**src/rtl/la_pkg.sv**
```systemverilog
// Shared constants and types for the logic-analyser sample path.
// Latency: n/a (declarations only).
// Backpressure: n/a.
package la_pkg;
    localparam int NUM_CHANNELS = 16;
    localparam int WORD_W       = 16;
    localparam int CHAN_IDX_W   = $clog2(NUM_CHANNELS);

    typedef enum logic {
        IDLE = 1'b0,
        EMIT = 1'b1
    } state_t;
endpackage

```
**src/rtl/lowest_set_bit.sv**
```systemverilog
// Priority encoder: index of the lowest set bit of vec, plus a valid flag.
// Latency: combinational.
// Backpressure: none.
module lowest_set_bit #(
    parameter int N     = 16,
    parameter int IDX_W = $clog2(N)
) (
    input  logic [N-1:0]     vec,
    output logic [IDX_W-1:0] idx,
    output logic             valid
);
    always_comb begin
        idx   = '0;
        valid = |vec;
        // Walk downwards so the lowest set bit is the last one written.
        for (int i = N - 1; i >= 0; i--) begin
            if (vec[i]) idx = IDX_W'(i);
        end
    end
endmodule

```
**src/rtl/sample_packer.sv**
```systemverilog
// Captures a batch of channel words and serialises them lowest channel first.
// Latency: first word registered one edge after capture, then one word per clock.
// Backpressure: none; a batch arriving with >=2 words still pending is dropped and flagged.
module sample_packer #(
    parameter int NUM_CHANNELS = la_pkg::NUM_CHANNELS,
    parameter int WORD_W       = la_pkg::WORD_W
) (
    input  logic                             clk,
    input  logic                             rst,
    input  logic                             acq_enable,
    input  logic [NUM_CHANNELS-1:0]          channel_enable,
    input  logic [NUM_CHANNELS*WORD_W-1:0]   chan_data,
    input  logic [NUM_CHANNELS-1:0]          chan_ready,
    output logic [WORD_W-1:0]                sample_data,
    output logic                             sample_data_avail,
    output logic [$clog2(NUM_CHANNELS)-1:0]  sample_chan,
    output logic                             overrun
);
    import la_pkg::*;

    localparam int IDX_W = $clog2(NUM_CHANNELS);

    state_t                  state, state_nxt;
    logic [NUM_CHANNELS-1:0] pending, pending_nxt, pending_rest, cap;
    logic [WORD_W-1:0]       hold [NUM_CHANNELS];
    logic [IDX_W-1:0]        lsb_idx;
    logic                    lsb_vld;
    logic                    load, emit, ovr_set;

    lowest_set_bit #(.N(NUM_CHANNELS), .IDX_W(IDX_W)) u_lsb (
        .vec   (pending),
        .idx   (lsb_idx),
        .valid (lsb_vld)
    );

    assign cap          = acq_enable ? (chan_ready & channel_enable) : '0;
    assign pending_rest = pending & (pending - NUM_CHANNELS'(1));

    always_comb begin
        state_nxt   = state;
        pending_nxt = pending;
        load        = 1'b0;
        emit        = 1'b0;
        ovr_set     = 1'b0;
        case (state)
            IDLE: begin
                if (cap != '0) begin
                    load        = 1'b1;
                    pending_nxt = cap;
                    state_nxt   = EMIT;
                end
            end
            EMIT: begin
                emit        = lsb_vld;
                pending_nxt = pending_rest;
                // A new batch is only accepted on the cycle the last word leaves.
                if (cap != '0) begin
                    if (pending_rest == '0) begin
                        load        = 1'b1;
                        pending_nxt = cap;
                    end else begin
                        ovr_set = 1'b1;
                    end
                end
                if (pending_nxt == '0) state_nxt = IDLE;
            end
            default: state_nxt = IDLE;
        endcase
    end

    always_ff @(posedge clk) begin
        if (rst) begin
            state             <= IDLE;
            pending           <= '0;
            sample_data       <= '0;
            sample_chan       <= '0;
            sample_data_avail <= 1'b0;
            overrun           <= 1'b0;
            for (int i = 0; i < NUM_CHANNELS; i++) hold[i] <= '0;
        end else begin
            state             <= state_nxt;
            pending           <= pending_nxt;
            sample_data_avail <= emit;
            if (emit) begin
                sample_data <= hold[lsb_idx];
                sample_chan <= lsb_idx;
            end
            if (load) begin
                for (int i = 0; i < NUM_CHANNELS; i++) begin
                    if (cap[i]) hold[i] <= chan_data[i*WORD_W +: WORD_W];
                end
            end
            if (!acq_enable)  overrun <= 1'b0;
            else if (ovr_set) overrun <= 1'b1;
        end
    end
endmodule

```
**config.mk**
```make
export PLATFORM = ihp-sg13g2
export DESIGN_NAME = sample_packer
export DESIGN_NICKNAME = d
export VERILOG_FILES = /design/src/rtl/la_pkg.sv /design/src/rtl/lowest_set_bit.sv /design/src/rtl/sample_packer.sv
export SDC_FILE = /design/constraint.sdc
export NUM_CORES = 1
export LEC_CHECK = 0
export BUFFER_PORTS_ARGS = -buffer_cell sg13g2_buf_2
export CAP_MARGIN = 20
export CORE_AREA = 24 24 292 295
export DETAILED_ROUTE_END_ITERATION = 16
export DIE_AREA = 0 0 316 319
export HOLD_SLACK_MARGIN = 0.02
export PLACE_DENSITY = 0.68
export SYNTH_ARGS = -nofsm -noshare
export SYNTH_HDL_FRONTEND = slang
export SYNTH_SLANG_ARGS = --single-unit
```
**constraint.sdc**
```tcl
create_clock -name clk -period 4.8 [get_ports clk]
set_input_delay 0.48 -clock clk [delete_from_list [all_inputs] [get_ports clk]]
set_output_delay 0.48 -clock clk [all_outputs]
set_load 0.03 [all_outputs]
```
Yosys cells after proc, flatten, opt, wreduce, memory -nomap -nowiden
Memory sizes are Yosys's and may differ from the RTL's. A register that Yosys moved wholly into a read port is not among the register bits. Index checks and enable logic that the tools add are counted.

Register bits after elaboration: 23. Bits in writable memories: 256. Output and inout bits: 22. Logic and storage cells: 147. Memories: 1.

Add/subtract/negate cells: 1. Equal/unequal tests: 1. Muxes and demuxes: 114. Bitwise gates (word level): 20. Reduce and logical (&&, ||, !) cells: 5.

Memories: hold (depth 16, width 16, read ports 1, clocked after Yosys merged registers in 1, wr ports 16, RTL line sample_packer.sv:25) `logic [WORD_W-1:0] hold [NUM_CHANNELS];`.

Operators by type and width (count): $mux W16 (21); $mux W1 (74); $mux W4 (16); $and A16 B16 Y16 (2); $logic_not A16 Y1 (2); $pmux W16 S2 (1); $or A1 B1 Y1 (16); $reduce_bool A16 Y1 (1); $reduce_or A16 Y1 (1); $sub A16 B1 Y16 const B (1); $pmux W1 S2 (2); $ne A2 B2 Y1 const B (1); $not A1 Y1 (2); $reduce_or A2 Y1 (1).

Longest topological paths before layout
Depth in word-level cells: 16. Depth in mapped cells: 14. Depth with buffers taken out: 8.

Cells and area by module
From an unflattened synthesis, not the netlist that was laid out.

Cell total of the unflattened synthesis: 1610. Area total of the unflattened synthesis: 32234.3 µm².

By module, submodules not included: sample_packer (instances 1, cells an instance 1575, area an instance 31891.4 µm², sequential area each 14451.7 µm²); lowest_set_bit (instances 1, cells an instance 35, area an instance 342.9 µm², sequential area each 0.0 µm²).

Worst setup path before layout
OpenSTA, ideal clock, no wires.

Path kind: register to register. Start point: register pending[0]. End point: memory hold[1][14]. Data arrival time: 1.785 ns. Data required time: 4.682 ns. Setup slack: 2.897 ns. Cell stages (with the launch flop): 14. Period minus slack after synthesis: 1.903 ns. Cell sequence: dfrbpq_1 -> buf_16 -> nor4_2 -> nand3_1 -> a21o_1 -> a221oi_1 -> a21o_1 -> buf_8 -> nand3_1 -> buf_4 -> or2_1 -> buf_8 -> buf_16 -> mux2_1.

RTL lines: from (decl) (RTL line sample_packer.sv:24) `logic [NUM_CHANNELS-1:0] pending, pending_nxt, pending_rest, cap;`; from (signal assigned) (RTL line sample_packer.sv:82) `pending <= pending_nxt;`; to (decl) (RTL line sample_packer.sv:25).

==> metrics.txt <==
initial antenna violation count=0; Tap Count=0; Antenna diodes=0; RSZ-0062 raised after global routing=no; wire length per cell=between 30 and 40 um; final-stage net count=approximately 2500; Register-to-Register Path Depth=11; Die Span X=316 um; crit path time final=around 2.8 ns; Max Buffers Root-to-Sink=3; pwr dens=~190 mW/mm^2; cell taking the most area after synthesis=dfrbpq_1; synthesized flop and latch total=approximately 300; root buffer cell=buf_8; Vias/cell=between 5 and 6; final hold vios=0; share of cells above drive strength 1=between 10% and 20%; Vias=roughly 13000; FMAX=around 360 MHz; Slew headroom=between 70% and 80%; Post-route DRC=0; Req. time, crit path=about 5.0 ns; CTS tree=built; post-synthesis cell area=between 0.02 and 0.03 mm^2; post-route clock period utilization=58.1%; core area=~0.07 mm^2; Layout Skew=~0.0065 ns; GRT Total Usage=9.98%; synth top area cells=dfrbpq_1 (51%), mux2_1 (13%), and2_1 (6.2%), nand2_1 (4.4%), a21o_1 (3.0%); max-fanout violation count=0; Clock Sinks=~300; # IOs=approximately 310; DRT Wirelength=just under 80000 um; Yosys warning total=1; RR Endpoint=hold[1][2]$_SDFFCE_PN0P_; top-area cell type share of the netlist area=between 50 and 60%; Area growth syn-to-layout=23.1%; total CTS buffers=46; Worst-Margin Slew=~0.53 ns; # setup viols final=0; Rows=just over 70; clock insertion delay at the later pin of the skew report=around 0.33 ns; largest net degree at the start of global routing=9; final setup TNS=0 ns; crit end category=flip-flop; mean post-synth cell area=about 18 um^2; final slew viol count=0; grt total ovfl=0; Min-Delay Path Class=flip-flop to flip-flop; instance count of the mapped netlist=about 1600; hold endpoint=hold[11][13]$_SDFFCE_PP0P_; post-synthesis sequential area ratio=51.0%; first-pass GRT wire length=roughly 110000 um; Resized Gates After CTS=0; max-capacitance violation count=0; vias in the first global route=approximately 14000; dpl cell area=0.0329 mm^2; Hold Path Origin=hold[11][13]$_SDFFCE_PP0P_; r2r startpoint=pending[0]$_SDFFE_PP0P_; drt initial violations=between 800 and 900; Final Instance Area=0.0349 mm^2; routability cong.=approximately 0.54; outcome=finished clean; DIE AREA=between 0.1 and 0.15 mm^2; Synth cell types=34; DP Wirelength=66400 um; ANT nets after route=0; Initial Util=39.4%; Leak Pwr=between 2000 and 3000 nW; drt pass-1 iters=5; Startpoint Class=flip-flop; Max VDD drop=a little under 10 mV; Die Y=between 300 and 400 um; number of post-CTS setup repair buffers=0; Crit Path Max Fanout=8; Min-Delay Path Depth=2; CTS clock-pin slew for the worst setup and hold paths=~0.030 ns; reg-to-reg slack, setup=just over 2 ns; Buffers on Ports=around 310; Critical Path AT=between 2 and 3 ns; H-tree depth=3; path type of the worst setup path=flip-flop to flip-flop; # hold bufs at CTS=0
[worst max-delay path: stages, from the launching register on]
cell      delay, ns
dfrbpq_1       0.24
nor4_2         0.31
nand3_1        0.16
a21o_1         0.14
a221oi_1       0.27
a21o_1         0.29
buf_1          0.18
nand3_1        0.27
or2_1          0.19
buf_1          0.19
buf_1          0.24
mux2_1         0.19
[routing by layer]
layer   global-route usage, %  up-vias  wire length [um]  part of all wire, %
Metal3                   16.6      389             36300                   46
Metal4                 0.0417        0              2590                  3.3
Metal5                      0        -                 0                    0
Metal1                      -     6657                 -                    -
Metal2                   23.9     6059             39500                   50
[Yosys cell counts]
| cell | count |
|---|---|
| a21o_1 | 68 |
| a21oi_1 | 57 |
| a21oi_2 | 5 |
| a221oi_1 | 26 |
| a22oi_1 | 20 |
| and2_1 | 193 |
| and3_1 | 26 |
| and4_1 | 4 |
| buf_1 | 77 |
| buf_16 | 2 |
| buf_2 | 19 |
| buf_4 | 14 |
| buf_8 | 16 |
| dfrbpq_1 | 295 |
| inv_1 | 55 |
| inv_4 | 1 |
| mux2_1 | 202 |
| nand2_1 | 170 |
| nand2_2 | 1 |
| nand2b_1 | 27 |
| nand3_1 | 55 |
| nand4_1 | 39 |
| nor2_1 | 49 |
| nor2_2 | 5 |
| nor2b_1 | 41 |
| nor3_1 | 7 |
| nor3_2 | 2 |
| nor4_1 | 4 |
| nor4_2 | 4 |
| o21ai_1 | 82 |
| or2_1 | 11 |
| or3_1 | 2 |
| or4_1 | 2 |
| tiehi | 1 |
[stage by stage]
stage	instances	power (mW)	setup WS, ns	util (%)	hold slack (ns)
after floorplan	1876	4.16	2.90	-	0.276
after global placement	2192	4.47	2.22	45.7	0.281
after detailed placement	2192	4.48	2.10	45.7	0.292
after CTS	2242	6.56	2.08	48.5	0.282
after global routing	2242	6.75	1.85	48.5	0.268
final	2242	6.56	2.01	48.5	0.300
[flip-flops by register name, summed over array words and instances (netlist names)]
register	flops
state	1
pending	16
sample_chan	4
sample_data_avail	1
hold	256
sample_data	16
overrun	1
[worst max path at each step]
stage | start | endpoint | slack, ns | depth (start not counted)
3_5_place_dp | pending[0]$_SDFFE_PP0P_ | hold[1][2]$_SDFFCE_PN0P_ | 2.10 | 11
2_1_floorplan | pending[0]$_SDFFE_PP0P_ | hold[1][14]$_SDFFCE_PN0P_ | 2.90 | 13
6_report | pending[0]$_SDFFE_PP0P_ | hold[1][2]$_SDFFCE_PN0P_ | 2.01 | 11
4_1_cts | pending[0]$_SDFFE_PP0P_ | hold[1][2]$_SDFFCE_PN0P_ | 2.08 | 11
5_1_grt | pending[0]$_SDFFE_PP0P_ | hold[1][2]$_SDFFCE_PN0P_ | 1.85 | 11
3_3_place_gp | pending[0]$_SDFFE_PP0P_ | hold[1][13]$_SDFFCE_PN0P_ | 2.22 | 11
[cells by family (layout without fill, tap and decap cells)]
logic type / count (synthesis) / after routing / share of synthesized area [%]
flops: 295 / 295 / 51.0
buf+inv: 184 / 550 / 6.04
mux: 202 / 202 / 12.9
simple gates: 642 / 642 / 20.2
compound gates: 258 / 258 / 9.85
other cells: 1 / 295 / 0.0256
[power breakdown]
group	switching [mW]	internal (mW)
Sequential	0.0585	3.50
Combinational	0.546	0.364
Clock	0.746	1.34
[area by class of cell]
class,count,area [um^2]
clock buffer,49,2030
clock inverter,1,5.44
fill,4160,37000
inverter,56,310
multi-input combinational,1102,12200
sequential,295,14500
tie,295,2140
timing repair buffer,444,3790
[cell usage in the layout (no fill, tap or decap), drive strengths merged]
| master | count |
|---|---|
| or4 | 2 |
| a21oi | 62 |
| a21o | 68 |
| nand4 | 39 |
| inv | 57 |
| mux2 | 202 |
| tiehi | 295 |
| nand2b | 27 |
| nor3 | 9 |
| and4 | 4 |
| nand2 | 171 |
| and3 | 26 |
| or3 | 2 |
| or2 | 11 |
| a221oi | 26 |
| a22oi | 20 |
| nor2b | 41 |
| o21ai | 82 |
| dfrbpq | 295 |
| nor2 | 54 |
| and2 | 193 |
| buf | 493 |
| nor4 | 8 |
| nand3 | 55 |
Power figures use the tool's default switching activity.
